[src/rtl/seq_multiplier_pkg.sv]
// Datapath package for the MUL extension: state encoding, width and
// magnitude/negate helpers shared with the ALU.
package seq_multiplier_pkg;

  localparam int unsigned MUL_WIDTH = 16;

  typedef enum logic [1:0] {
    IDLE = 2'd0,
    CALC = 2'd1,
    DONE = 2'd2
  } mul_state_t;

  // Unsigned magnitude of a two's-complement value; the most negative value maps onto itself.
  function automatic logic [MUL_WIDTH-1:0] abs_val(input logic [MUL_WIDTH-1:0] x);
    return x[MUL_WIDTH-1] ? (~x + MUL_WIDTH'(1)) : x;
  endfunction

  function automatic logic [2*MUL_WIDTH-1:0] neg_val(input logic [2*MUL_WIDTH-1:0] x);
    return ~x + (2*MUL_WIDTH)'(1);
  endfunction

endpackage

[src/rtl/seq_multiplier.sv]
// Multi-cycle signed multiplier for the MUL instruction: sign-magnitude
// shift-add over WIDTH cycles, handshaked with the ISDU via MUL_EN/MUL_R.
module seq_multiplier
  import seq_multiplier_pkg::*;
#(
  parameter int unsigned WIDTH = MUL_WIDTH
) (
  input  logic             Clk,
  input  logic             Reset,
  input  logic             MUL_EN,
  input  logic [WIDTH-1:0] A,
  input  logic [WIDTH-1:0] B,
  output logic [WIDTH-1:0] Product,
  output logic             Overflow,
  output logic             MUL_R
);

  localparam int unsigned CW = $clog2(WIDTH) + 1;
  localparam int unsigned AW = 2 * WIDTH;

  mul_state_t       state_q, state_d;
  logic [WIDTH-1:0] mcand_q, mcand_d;
  logic [WIDTH-1:0] mplier_q, mplier_d;
  logic [AW-1:0]    acc_q, acc_d;
  logic             sign_q, sign_d;
  logic [CW-1:0]    count_q, count_d;
  logic [WIDTH-1:0] product_q, product_d;
  logic             overflow_q, overflow_d;

  logic [WIDTH-1:0] a_mag, b_mag;
  logic [AW-1:0]    acc_add;
  logic [AW-1:0]    signed_full;
  logic             last_iter;
  logic             full_ovf;

  // Magnitudes of the raw operands; the most negative value stays as its own magnitude.
  assign a_mag = A[WIDTH-1] ? (~A + WIDTH'(1)) : A;
  assign b_mag = B[WIDTH-1] ? (~B + WIDTH'(1)) : B;

  assign acc_add     = mplier_q[0] ? (acc_q + ({{WIDTH{1'b0}}, mcand_q} << count_q)) : acc_q;
  assign signed_full = sign_q ? (~acc_add + AW'(1)) : acc_add;
  assign last_iter   = (count_q == CW'(WIDTH - 1));

  // Result fits iff the upper half plus the result sign bit are all equal.
  assign full_ovf = !((&signed_full[AW-1:WIDTH-1]) || (~|signed_full[AW-1:WIDTH-1]));

  always_comb begin
    state_d    = state_q;
    mcand_d    = mcand_q;
    mplier_d   = mplier_q;
    acc_d      = acc_q;
    sign_d     = sign_q;
    count_d    = count_q;
    product_d  = product_q;
    overflow_d = overflow_q;

    unique case (state_q)
      IDLE: begin
        if (MUL_EN) begin
          mcand_d  = a_mag;
          mplier_d = b_mag;
          sign_d   = A[WIDTH-1] ^ B[WIDTH-1];
          acc_d    = '0;
          count_d  = '0;
          state_d  = CALC;
        end
      end
      CALC: begin
        if (!MUL_EN) begin
          state_d = IDLE;
        end else begin
          acc_d    = acc_add;
          mplier_d = mplier_q >> 1;
          count_d  = count_q + CW'(1);
          if (last_iter) begin
            state_d    = DONE;
            product_d  = signed_full[WIDTH-1:0];
            overflow_d = full_ovf;
          end
        end
      end
      DONE: begin
        if (!MUL_EN) begin
          state_d = IDLE;
        end
      end
      default: state_d = IDLE;
    endcase
  end

  always_ff @(posedge Clk or negedge Reset) begin
    if (!Reset) begin
      state_q    <= IDLE;
      mcand_q    <= '0;
      mplier_q   <= '0;
      acc_q      <= '0;
      sign_q     <= 1'b0;
      count_q    <= '0;
      product_q  <= '0;
      overflow_q <= 1'b0;
    end else begin
      state_q    <= state_d;
      mcand_q    <= mcand_d;
      mplier_q   <= mplier_d;
      acc_q      <= acc_d;
      sign_q     <= sign_d;
      count_q    <= count_d;
      product_q  <= product_d;
      overflow_q <= overflow_d;
    end
  end

  assign Product  = product_q;
  assign Overflow = overflow_q;
  assign MUL_R    = (state_q == DONE);

endmodule

[config.mk]
export PLATFORM = ihp-sg13g2
export DESIGN_NAME = seq_multiplier
export DESIGN_NICKNAME = d
export VERILOG_FILES = /design/src/rtl/seq_multiplier_pkg.sv /design/src/rtl/seq_multiplier.sv
export SDC_FILE = /design/constraint.sdc
export NUM_CORES = 1
export LEC_CHECK = 0
export BUFFER_PORTS_ARGS = -buffer_cell sg13g2_buf_2
export CORE_MARGIN = 20
export CORE_UTILIZATION = 65
export CTS_BUF_LIST = sg13g2_buf_4 sg13g2_buf_8
export DETAILED_ROUTE_END_ITERATION = 10
export PLACE_DENSITY_LB_ADDON = 0.2
export SLEW_MARGIN = 40
export SYNTH_ARGS = -nofsm -noshare
export SYNTH_HDL_FRONTEND = slang
export SYNTH_SLANG_ARGS = --single-unit
[constraint.sdc]
create_clock -name Clk -period 4.8 [get_ports Clk]
set_input_delay 0.24 -clock Clk [delete_from_list [all_inputs] [get_ports Clk]]
set_output_delay 0.24 -clock Clk [all_outputs]
set_load 0.02 [all_outputs]
# Yosys cells after proc, flatten, opt, wreduce, memory -nomap -nowiden
# Index checks and enable logic that the tools add are counted.
# classes
add_sub_neg	5
n_eq_ne	7
shifts	1
mux	18
bitwise	4
n_reduce_logical	11
# ops
cell	n
32-bit 2-to-1 mux	4
16-bit 2-to-1 mux	4
32-bit one-hot mux with 2 select lines	1
16-bit by 1-bit adder with 16-bit output, second input constant	2
32-bit by 1-bit adder with 32-bit output, second input constant	1
32-bit adder	1
16-bit inverter	2
32-bit inverter	1
16-bit one-hot mux with 2 select lines	1
16-bit by 5-bit << shifter with 32-bit output	1
17-bit AND reduction	1
17-bit OR reduction	1
5-bit 2-to-1 mux	2
5-bit one-hot mux with 2 select lines	1
3-bit AND reduction	3
2-bit 2-to-1 mux	4
2-bit inequality test, second input constant	3
2-bit one-hot mux with 3 select lines	1
5-bit by 1-bit adder with 5-bit output, second input constant	1
5-bit by 4-bit == test with 1-bit output, second input constant	1
3-bit inequality test, second input constant	1
2-bit by 1-bit == test with 1-bit output, second input constant	1
2-bit == test, second input constant	1
1-bit zero test	2
other kinds (5)	5
# totals
register_bits	89
wordCells	54

# Longest topological paths before layout
# Gate-level depths: netlist of run 1.
# depth
ltp_word	10
mapped_depth	26
depth_no_buf	19

# Worst setup path before layout of run 1
# No wires, ideal clock.
# synth_timing
kind	register to register
start	register count_q[1]
end	register overflow_q (netlist: Overflow)
setup_time_ns	0.136
t_arrival_ns	3.477
setup_slack_ns	1.187
stages_incl_launch_ff	26
path_buffers	6
period_less_slack_ns	3.613
path_cell_list	dfrbpq_1 -> buf_16 -> buf_16 -> mux2_2 -> a22oi_1 -> buf_8 -> o21ai_1 -> a221oi_1 -> nand4_1 -> a22oi_1 -> buf_1 -> mux2_1 -> xnor2_1 -> or4_1 -> nor4_2 -> and3_1 -> buf_8 -> nand4_1 -> or4_1 -> buf_4 -> o21ai_1 -> nand4_1 -> o21ai_1 -> nand3_1 -> a221oi_1 -> a221oi_1
# synth_via
elab_chain_cells	10
# synth_lines
element	line_no	text
start, declared	seq_multiplier.sv:26	logic [CW-1:0] count_q, count_d;
start signal, assigned	seq_multiplier.sv:107	count_q <= count_d;
16-bit by 5-bit << shifter with 32-bit output	seq_multiplier.sv:40	assign acc_add = mplier_q[0] ? (acc_q + ({{WIDTH{1'b0}}, mcand_q} << count_q)) : acc_q;
32-bit adder	seq_multiplier.sv:40	
32-bit 2-to-1 mux	seq_multiplier.sv:40	
32-bit inverter	seq_multiplier.sv:41	assign signed_full = sign_q ? (~acc_add + AW'(1)) : acc_add;
32-bit by 1-bit adder with 32-bit output	seq_multiplier.sv:41	
32-bit 2-to-1 mux	seq_multiplier.sv:41	
17-bit OR reduction	seq_multiplier.sv:45	assign full_ovf = !((&signed_full[AW-1:WIDTH-1]) || (~|signed_full[AW-1:WIDTH-1]));
1-bit zero test	seq_multiplier.sv:45	
1-bit logical OR	seq_multiplier.sv:45	
1-bit zero test	seq_multiplier.sv:45	
end signal, assigned	seq_multiplier.sv:109	overflow_q <= overflow_d;
end, declared	seq_multiplier.sv:28	logic overflow_q, overflow_d;
# Several ways; a longest one is shown, not always the timed one.
# A chain may end at the register's enable or synchronous reset.

# Worst setup path after layout of run 1
# Same ends and word-level chain as after synthesis.

==> results of run 1 <==
==> critical path, stage by stage, from the launching register on <==
cell	delay, ns
sg13g2_dfrbpq_1	0.24
sg13g2_buf_1	0.20
sg13g2_buf_2	0.18
sg13g2_mux2_1	0.21
sg13g2_mux4_1	0.24
sg13g2_nor2_1	0.08
sg13g2_nor3_1	0.39
sg13g2_nand3_1	0.18
sg13g2_a221oi_1	0.42
sg13g2_or4_1	0.22
sg13g2_nand4_1	0.12
sg13g2_xnor2_1	0.18
sg13g2_nor4_1	0.25
sg13g2_nand4_1	0.23
sg13g2_or4_1	0.29
sg13g2_o21ai_1	0.16
sg13g2_nand4_1	0.18
sg13g2_o21ai_1	0.15
sg13g2_nand3_1	0.13
sg13g2_and2_1	0.10
sg13g2_a221oi_1	0.12
==> logic make-up (layout without fill, tap and decap cells) <==
family / after synthesis / after routing / synth area share [%]
simple gates: 588 / 588 / 30.3
mux: 60 / 60 / 8.31
xor+xnor: 90 / 90 / 7.48
buf+inv: 194 / 238 / 8.66
flops: 89 / 89 / 25.0
compound gates: 338 / 338 / 20.3
==> where the power goes <==
| part | internal (mW) | switching, mW |
|---|---|---|
| clock network | 0.263 | 0.206 |
| registers | 1.10 | 0.0675 |
| logic | 0.441 | 0.670 |
==> sequential cells by signal (all words and copies together) (netlist names) <==
name and flops:
Product 16, sign_q 1, mplier_q 16, mcand_q 16, Overflow 1, acc_q 32
count_q 5, state_q 2
==> layout make-up <==
| type | count | area (µm²) |
|---|---|---|
| clock buffers | 17 | 401 |
| clock inverters | 7 | 38.1 |
| fillers | 1325 | 8040 |
| inverters | 54 | 298 |
| multi-input cells | 1076 | 11600 |
| flip-flops and latches | 89 | 4360 |
| repair buffers | 160 | 1260 |
==> stage by stage <==
step                      utilization, %  area, µm²
after floorplan                        -      17500
after global placement              67.4      17500
after detailed placement            67.4      17500
after CTS                           69.1      17900
after global routing                69.1      17900
final                               69.1      17900
==> worst min-delay path by stage <==
| stage | start | endpoint | slack, ns |
|---|---|---|---|
| 2_1_floorplan | mplier_q[1] | mplier_q[1] | 0.26 |
| 3_3_place_gp | Product[3] | Product[3] | 0.27 |
| 3_5_place_dp | Product[2] | Product[2] | 0.28 |
| 4_1_cts | MUL_EN | state_q[1] | 0.17 |
| 5_1_grt | Reset | mplier_q[4] | 0.17 |
| 6_report | Reset | mplier_q[4] | 0.20 |
==> layout by cell type (no fill, tap or decap) <==
master,instances
sg13g2_inv_2,2
sg13g2_a21oi_2,2
sg13g2_nor2_1,104
sg13g2_a21o_1,61
sg13g2_or3_1,10
sg13g2_nand2_2,2
sg13g2_mux2_2,2
sg13g2_buf_2,53
sg13g2_nand2_1,134
sg13g2_nand4_1,25
sg13g2_buf_8,17
sg13g2_nand3_1,56
sg13g2_mux2_1,40
sg13g2_and3_1,15
sg13g2_nor2_2,1
sg13g2_nor2b_1,39
sg13g2_xor2_1,29
sg13g2_or2_1,15
sg13g2_nand3b_1,16
sg13g2_or4_1,7
sg13g2_a21oi_1,73
sg13g2_a221oi_1,30
sg13g2_nor4_2,4
sg13g2_buf_1,107
sg13g2_and2_1,47
sg13g2_a22oi_1,47
sg13g2_and3_2,1
sg13g2_o21ai_1,125
sg13g2_nor3_1,46
sg13g2_and4_1,7
sg13g2_xnor2_1,61
sg13g2_nor4_1,30
sg13g2_nand2b_1,29
sg13g2_dfrbpq_1,89
sg13g2_inv_1,59
sg13g2_mux4_1,18
==> metal layers <==
layer	up-vias	part of all wire (%)	global-route usage [%]
Metal5	-	0.40	0
Metal4	20	9.1	0.646
Metal3	575	43	18.3
Metal2	4651	48	30.7
Metal1	4943	-	-
==> results.json, run 1 <==
{
  "detailedRoute.firstIterationViolations": 824,
  "status": "finished with violations",
  "r2r-end": "Overflow",
  "io_buffers": 52,
  "postSynthRegisterBits": 89,
  "detail_route.wirelength_mm": 37.9,
  "layout.nets": 1433,
  "share_of_the_synthesized_area_in_the_top_cell_type_pct": 25.0,
  "fin_worst_skew_ns": 0.0133,
  "dr_wl_metal4_mm": 3.47,
  "die_x_um": 204,
  "path_clk_slew_ns": 0.04,
  "clk_latency_ns": 0.24,
  "worstSetupStartpointType": "register",
  "failed_checks": "max-fanout violations",
  "yosysWarnings": 1,
  "fp.dieH_um": 204,
  "synth_largest_area_cell": "sg13g2_dfrbpq_1",
  "antenna_violations_before_repair": 0,
  "worst-endpoint-arrival_ns": 4.51,
  "period_minus_slack_ns": 4.41,
  "place.detailed.hpwl_mm": 30.2,
  "clk_path_buf_depth": 2,
  "slew_viol_final": 0,
  "worst_ir_drop_vdd_v": 0.00329,
  "setup_total_negative_slack_ns": 0,
  "hold_buffers": 0,
  "synthesis.area_per_instance_um2": 12.9,
  "p_total_mw": 2.75,
  "synth_common_cells": "sg13g2_nand2_1, sg13g2_o21ai_1, sg13g2_buf_1, sg13g2_nor2_1, sg13g2_dfrbpq_1",
  "finalHoldViolCount": 0,
  "cts_inserted_buffers": 17,
  "vias_per_cell": 7.26,
  "setup.worst_path.end_class": "register",
  "dr_wl_metal3_mm": 16.2,
  "power.density_mw_per_mm2": 153,
  "leakage_nw": 588,
  "avgRoutedWirePerCell_um": 27.0,
  "required_ns": 4.90,
  "yosysMostFrequentCell": "sg13g2_nand2_1",
  "drv_cap": 0,
  "sinks_on_clock_net": 89,
  "cts_repair_resize_count": 0,
  "drt_pre_antenna_iters": 5,
  "setup_viol": 0,
  "post_synth_inst_count": 1359,
  "n_antenna_cell": 0,
  "crit_end": "Overflow",
  "initial_utilization_pct": 67.2,
  "design.portCount": 53,
  "gr-usage-all-layers_pct": 12.0,
  "syn-cell-area_mm2": 0.0175,
  "post_cts.repair.setup_buffers": 0,
  "fp-row-count": 42,
  "dp_cells": 1379,
  "final_min_period_over_clock_period_pct": 91.8,
  "synth_sequential_area_ratio_pct": 25.0,
  "crit_path_max_fanout": 8,
  "drcViolationCount": 0,
  "criticalPathCategory": "register to register",
  "final_layout_size_suffix_gt1_share_pct": 5.99,
  "worst_slack_ns": 0.391,
  "core_area_mm2": 0.0260,
  "max_freq_mhz": 227,
  "grt_setup_unrepaired": "no",
  "taps": 0,
  "final-instance-count-excl-fill": 1403,
  "setup.worst_path.start": "count_q[1]",
  "first_global_vias": 9338,
  "synth_top_cells_by_area": "sg13g2_dfrbpq_1, sg13g2_o21ai_1, sg13g2_nand2_1, sg13g2_xnor2_1, sg13g2_buf_1",
  "drt.antenna.violating_nets": 0,
  "htree_levels": 4,
  "worst_r2r_setup_slack_ns": 0.39,
  "first_pass_grt_wire_length_mm": 60.2,
  "overflow_after_grt": 0,
  "pre_cts_slack_ns": 0.474,
  "design.die.area_mm2": 0.0416,
  "final_estimated_routing_congestion_in_global_placement": 0.551,
  "hold_ws_ns": 0.201,
  "hold_class": "primary input to async pin",
  "worstRegToRegCells": 20,
  "wl_metal2_mm": 18.1,
  "area_growth_syn_to_layout_pct": 2.75,
  "worstMarginPinSlew_ns": 0.945,
  "postSynthNetCount": 1394,
  "pin_count_of_the_biggest_net_entering_global_routing": 17,
  "root_buffer": "sg13g2_buf_8",
  "tritoncts": "done",
  "crit-reg2reg-launch": "count_q[1]",
  "yosys_most_used_dff": "sg13g2_dfrbpq_1",
  "netlist-cell-type-count": 38,
  "drv_fanout": 1,
  "vias_after_detailed_routing": 10200,
  "slew_headroom_pct": 62.3
}
Power figures use the tool's default switching activity.
==> run 2: changes to the inputs <==
--- a/config.mk
+++ b/config.mk
@@ -7,8 +7,7 @@
 export LEC_CHECK = 0
 export BUFFER_PORTS_ARGS = -buffer_cell sg13g2_buf_2
 export CORE_MARGIN = 20
-export CORE_UTILIZATION = 65
-export CTS_BUF_LIST = sg13g2_buf_4 sg13g2_buf_8
+export CORE_UTILIZATION = 64
 export DETAILED_ROUTE_END_ITERATION = 10
 export PLACE_DENSITY_LB_ADDON = 0.2
 export SLEW_MARGIN = 40
==> run 2 against run 1 <==
  * The flow still finishes with violations (max-fanout violations)
  * Via count up 1.1%
  * Count of clock-buffer cells in the layout unchanged
  * Largest cell class unchanged
  * Cell area up 2.0%
  * Non-clock buffer count up 2
  * Die area up 1.3%
  * Maximum frequency down 1.5%
  * Critical path depth up 1
  * Largest power group unchanged
  * Routed wire length up 0.70%
  * Highest routed layer unchanged
  * Sequential power about the same
  * Hold slack worse by 0.065 ns
==> results.json, run 2 (same netlist as run 1, synthesis figures left out) <==
{
  "status": "finished with violations",
  "failed_checks": "max-fanout violations",
  "slew_viol_final": 0,
  "biggest_cell_delay_along_the_critical_path_ns": 0.32,
  "htree_levels": 4,
  "netSwitchingFraction_pct": 32.6,
  "hold_buffers": 0,
  "clock_power_share_pct": 24.8,
  "finalHoldViolCount": 0,
  "fin_worst_skew_ns": 0.00294,
  "detailedRoute.firstIterationViolations": 820,
  "crit_path_max_fanout": 8,
  "cp.buffers_inverters": 2,
  "final_design_area_no_fill_mm2": 0.0183,
  "criticalPathCategory": "register to register",
  "sinks_on_clock_net": 89,
  "root_buffer": "sg13g2_buf_8",
  "setup_total_negative_slack_ns": 0,
  "design.portCount": 53,
  "setup_viol": 0,
  "path_clk_slew_ns": 0.03,
  "n_antenna_cell": 0,
  "initial_utilization_pct": 66.8,
  "cpMostUsedCell": "sg13g2_a221oi_1",
  "layout_commonest_cell": "sg13g2_nand2_1",
  "net-switching-power_mw": 0.994,
  "worst_ir_drop_vdd_v": 0.00330,
  "overflow_after_grt": 0,
  "drv_fanout": 1,
  "hold_ws_ns": 0.136,
  "cts_repair_resize_count": 0,
  "io_buffers": 52,
  "max_flop_register": "acc_q",
  "post_cts.repair.setup_buffers": 0,
  "setup.worst_path.end_class": "register",
  "antenna_violations_before_repair": 0,
  "vias_per_cell": 7.33,
  "layout.nets": 1435,
  "drt.antenna.violating_nets": 0,
  "drcViolationCount": 0,
  "final_layout_size_suffix_gt1_share_pct": 6.12,
  "worst-endpoint-arrival_ns": 4.63,
  "final_estimated_routing_congestion_in_global_placement": 0.548,
  "place.detailed.hpwl_mm": 30.3,
  "pin_count_of_the_biggest_net_entering_global_routing": 17,
  "gate_power_share_pct": 36.7,
  "fp-row-count": 42,
  "fp.dieH_um": 205,
  "largest_register_ff_count": 32,
  "grt_setup_unrepaired": "no",
  "core_area_mm2": 0.0261,
  "seq_power_share_pct": 38.5,
  "drv_cap": 0,
  "worstSetupStartpointType": "register",
  "design.die.area_mm2": 0.0421,
  "clk_latency_ns": 0.30,
  "gr-usage-all-layers_pct": 11.9,
  "slew_headroom_pct": 60.9,
  "dp_cells": 1381,
  "avgRoutedWirePerCell_um": 27.2,
  "drt_pre_antenna_iters": 5,
  "crit_path_leading_delay_family": "simple AND/OR/NAND/NOR gates",
  "cts_inserted_buffers": 17,
  "final-instance-count-excl-fill": 1405,
  "first_pass_grt_wire_length_mm": 60.0,
  "period_minus_slack_ns": 4.48,
  "power.density_mw_per_mm2": 166,
  "clk_path_buf_depth": 2,
  "leakage_nw": 581,
  "max_freq_mhz": 223,
  "intPower_mw": 2.05,
  "vias_after_detailed_routing": 10300,
  "tritoncts": "done",
  "area_growth_syn_to_layout_pct": 4.85,
  "dpl-instance-area_mm2": 0.0175,
  "die_x_um": 205,
  "taps": 0,
  "final_min_period_over_clock_period_pct": 93.3,
  "worstMarginPinSlew_ns": 0.979,
  "crit_path_top_delay_cell": "sg13g2_mux4_1",
  "final_cell_mix": "sg13g2_nand2_1, sg13g2_o21ai_1, sg13g2_buf_1, sg13g2_nor2_1, sg13g2_dfrbpq_1",
  "detail_route.wirelength_mm": 38.2,
  "first_global_vias": 9481,
  "hold_class": "primary input to async pin",
  "cp_cell_instances": "buf_1 -> buf_1 -> mux2_1 -> mux4_1 -> a22oi_1 -> nand2b_1 -> a221oi_1 -> nor3_1 -> and2_1 -> nor4_2 -> a22oi_1 -> nor4_1 -> nor4_2 -> a221oi_1 -> mux2_1 -> xor2_1 -> nand4_1 -> o21ai_1 -> nand3_1 -> and2_1 -> a221oi_1",
  "required_ns": 4.95
}
[run 2: changes by cell type in the layout (fill, tap and decap cells not counted)]
cell	change
sg13g2_buf_16	+16
sg13g2_buf_8	-16
sg13g2_buf_2	+2
[run 2: power by group through the flow]
stage                     combinational, mW  sequential, mW  clock, mW
after floorplan                       0.919            1.13          0
after global placement                 1.05            1.18          0
after detailed placement               1.08            1.18          0
after CTS                              1.09            1.17      0.763
after global routing                   1.21            1.18      0.790
final                                  1.12            1.17      0.754
[run 2: worst reg2reg max path: cells and delay by family (launching register included)]
kind	cells	stage delay, ns
multiplexers	3	0.80
AND/OR/NAND/NOR	9	1.45
buffers and inverters	2	0.43
AO/OA/AOI/OAI	6	1.23
flip-flops	1	0.26
XOR/XNOR	1	0.18
[run 2: routing by layer]
metal,track usage [%],part of all wire (%),wire (µm)
Metal2,30.3,48,18300
Metal4,0.924,9.7,3700
Metal3,17.8,42,16000
Metal5,0.116,0.66,251
[run 2: area by class of cell]
type                       count  area (µm²)
clock buffer                  17         749
timing repair buffer         162        1280
inverter                      54         298
sequential                    89        4360
fill                        1332        7830
clock inverter                 7        38.1
multi-input combinational   1076       11600
[run 2: path summary, 6_finish.rpt]
check / startpoint / endpoint / slack [ns] / cells past startpoint
worst min register to register: Product[13] / Product[13] / 0.28 / 2
worst max register to register: count_q[1] / Overflow / 0.32 / 21
min in group Clk: MUL_EN / state_q[1] / 0.15 / 2
max in group asynchronous: Reset / mcand_q[13] / 3.66 / 5
worst max-delay path: count_q[1] / Overflow / 0.32 / 21
worst min-delay path: Reset / mplier_q[4] / 0.14 / 1
[run 2: per-stage QoR]
step	power [mW]	utilization (%)	setup WS, ns
after floorplan	2.05	-	1.19
after detailed placement	2.26	67.0	0.492
after global placement	2.23	67.0	0.637
after CTS	3.02	70.1	0.466
final	3.04	70.1	0.322
after global routing	3.18	70.1	0.000854
==> run 3: changes to the inputs <==
--- a/config.mk
+++ b/config.mk
@@ -6,10 +6,12 @@
 export NUM_CORES = 1
 export LEC_CHECK = 0
 export BUFFER_PORTS_ARGS = -buffer_cell sg13g2_buf_2
-export CORE_MARGIN = 20
+export CORE_MARGIN = 22
 export CORE_UTILIZATION = 64
 export DETAILED_ROUTE_END_ITERATION = 10
+export HOLD_SLACK_MARGIN = 0.05
 export PLACE_DENSITY_LB_ADDON = 0.2
+export SETUP_SLACK_MARGIN = 0.02
 export SLEW_MARGIN = 40
 export SYNTH_ARGS = -nofsm -noshare
 export SYNTH_HDL_FRONTEND = slang
==> run 3 against run 2 <==
  * Register-to-register slack better by 0.03 ns
  * Clock skew is 0.0045 ns higher
  * Combinational power is essentially flat
  * Critical endpoint unchanged
  * Sequential power barely moved
  * Critical path depth unchanged
  * The run still ends with max-fanout violations unresolved
  * Utilization down 1.4 points
  * Setup slack gained 0.026 ns
  * Power is 0.31% lower
==> results.json, run 3 (same netlist as run 1, synthesis figures left out) <==
{
  "drt_pre_antenna_iters": 5,
  "grt_setup_unrepaired": "no",
  "criticalPathCategory": "register to register",
  "cpMostUsedCell": "sg13g2_a221oi_1",
  "worstRegToRegCells": 21,
  "core_area_mm2": 0.0268,
  "cp_num_cells": 21,
  "root_buffer": "sg13g2_buf_8",
  "n_antenna_cell": 0,
  "slew_headroom_pct": 61.5,
  "max_freq_mhz": 225,
  "overflow_after_grt": 0,
  "fin_worst_skew_ns": 0.00740,
  "cts_inserted_buffers": 17,
  "detailedRoute.firstIterationViolations": 775,
  "first_pass_grt_wire_length_mm": 61.0,
  "gr-usage-all-layers_pct": 11.5,
  "antenna_violations_before_repair": 0,
  "initial_utilization_pct": 65.3,
  "clk_path_buf_depth": 2,
  "path_clk_slew_ns": 0.03,
  "design.portCount": 53,
  "drcViolationCount": 0,
  "max_flop_register": "acc_q",
  "dp_cells": 1384,
  "hold-path-cell-count": 2,
  "final_design_area_no_fill_mm2": 0.0184,
  "power.density_mw_per_mm2": 165,
  "tritoncts": "done",
  "clk_latency_ns": 0.30,
  "finalHoldViolCount": 0,
  "drv_fanout": 1,
  "period_minus_slack_ns": 4.45,
  "biggest_cell_delay_along_the_critical_path_ns": 0.32,
  "crit_path_leading_delay_family": "compound AO/OA/AOI/OAI gates",
  "pin_count_of_the_biggest_net_entering_global_routing": 17,
  "fp-row-count": 43,
  "design.die.area_mm2": 0.0438,
  "layout_commonest_cell": "sg13g2_nand2_1",
  "setup_viol": 0,
  "hold_class": "primary input to register",
  "cp.buffers_inverters": 2,
  "worst-endpoint-arrival_ns": 4.62,
  "final_cell_mix": "sg13g2_nand2_1, sg13g2_o21ai_1, sg13g2_buf_1, sg13g2_nor2_1, sg13g2_dfrbpq_1",
  "failed_checks": "max-fanout violations",
  "status": "finished with violations",
  "crit_path_top_delay_cell": "sg13g2_nor4_2",
  "io_buffers": 52,
  "regArea_mm2": 0.00436,
  "worstMarginPinSlew_ns": 0.965,
  "final_layout_size_suffix_gt1_share_pct": 6.02,
  "place.detailed.hpwl_mm": 30.3,
  "cp_cell_instances": "buf_2 -> buf_1 -> mux2_1 -> mux4_1 -> and4_1 -> nor4_1 -> nor2b_1 -> a221oi_1 -> a21oi_1 -> o21ai_1 -> a22oi_1 -> nor4_2 -> a21oi_1 -> a221oi_1 -> mux2_1 -> xor2_1 -> nand4_1 -> o21ai_1 -> nand3_1 -> a221oi_1 -> a221oi_1",
  "sinks_on_clock_net": 89,
  "avgRoutedWirePerCell_um": 27.2,
  "vias_after_detailed_routing": 10200,
  "largest_register_ff_count": 32,
  "dpl-instance-area_mm2": 0.0175,
  "final_min_period_over_clock_period_pct": 92.7,
  "taps": 0,
  "hold_ws_ns": 0.140,
  "area_growth_syn_to_layout_pct": 5.13,
  "slew_viol_final": 0,
  "cts_repair_resize_count": 0,
  "multiInputGateArea_mm2": 0.0116,
  "drt.antenna.violating_nets": 0,
  "fillCellCount": 1376,
  "fp.dieH_um": 209,
  "leakage_nw": 619,
  "die_x_um": 209,
  "htree_levels": 4,
  "required_ns": 4.97,
  "detail_route.wirelength_mm": 38.4,
  "first_global_vias": 9482,
  "setup_total_negative_slack_ns": 0,
  "setup.worst_path.end_class": "register",
  "final-instance-count-excl-fill": 1412,
  "vias_per_cell": 7.21,
  "final_estimated_routing_congestion_in_global_placement": 0.582,
  "worst_ir_drop_vdd_v": 0.00423,
  "crit_path_max_fanout": 8,
  "layout.nets": 1442,
  "worstSetupStartpointType": "register",
  "drv_cap": 0
}
## run 3: cell types whose count changed in the layout (fill, tap and decap cells not counted)
| cell | change |
|---|---|
| sg13g2_buf_2 | -1 |
| sg13g2_buf_1 | +8 |
## run 3: final cells by class
cell class	instances	area share, %
clock buffers	17	4.08
clock inverters	7	0.208
repair buffers	169	7.21
flip-flops and latches	89	23.7
multi-input cells	1076	63.1
inverters	54	1.62
## run 3: what timing repair did
action                                 in CTS  in global routing
setup buffers                               0                  4
endpoints found under the hold margin       0                  0
hold buffers                                0                  0
setup endpoints to repair                   0                  1
## run 3: layer usage
metal / GRT usage [%] / wire, µm
Metal2: 30.5 / 19400
Metal3: 16.6 / 15900
Metal5: 0 / 133
Metal4: 0.419 / 3070
## run 3: worst paths after layout
| check | from | endpoint | slack [ns] |
|---|---|---|---|
| max in group asynchronous | Reset | acc_q[21] | 3.57 |
| setup reg to reg | count_q[1] | Overflow | 0.35 |
| setup / recovery | count_q[1] | Overflow | 0.35 |
| min in group asynchronous | Reset | mplier_q[2] | 0.19 |
| hold reg to reg | mplier_q[15] | mplier_q[15] | 0.29 |
| hold / removal | MUL_EN | state_q[1] | 0.14 |
## run 3: worst reg2reg max path, delay by kind of cell, from the launching register on
kind                      cells  stage delay, ns
and+or+nand+nor               6            1.04
DFF                           1            0.22
muxes                         3            0.79
buffers and inverters         2            0.38
xor gates and xnor gates      1            0.17
AOI/OAI and AO/OA             9            1.71
## run 3: stage by stage
| step | utilization (%) | power, mW | worst slack (ns) |
|---|---|---|---|
| floorplan | - | 2.05 | 1.19 |
| global placement | 65.6 | 2.24 | 0.603 |
| detailed placement | 65.6 | 2.26 | 0.450 |
| CTS | 68.5 | 3.01 | 0.443 |
| global route | 68.6 | 3.18 | 0.0308 |
| finish | 68.6 | 3.03 | 0.348 |
## run 3: report_power, final
part,total [mW],switching [mW],internal [mW]
sequential,1.17,0.0669,1.11
clock,0.748,0.244,0.503
combinational,1.11,0.669,0.446
total,3.03,0.980,2.05
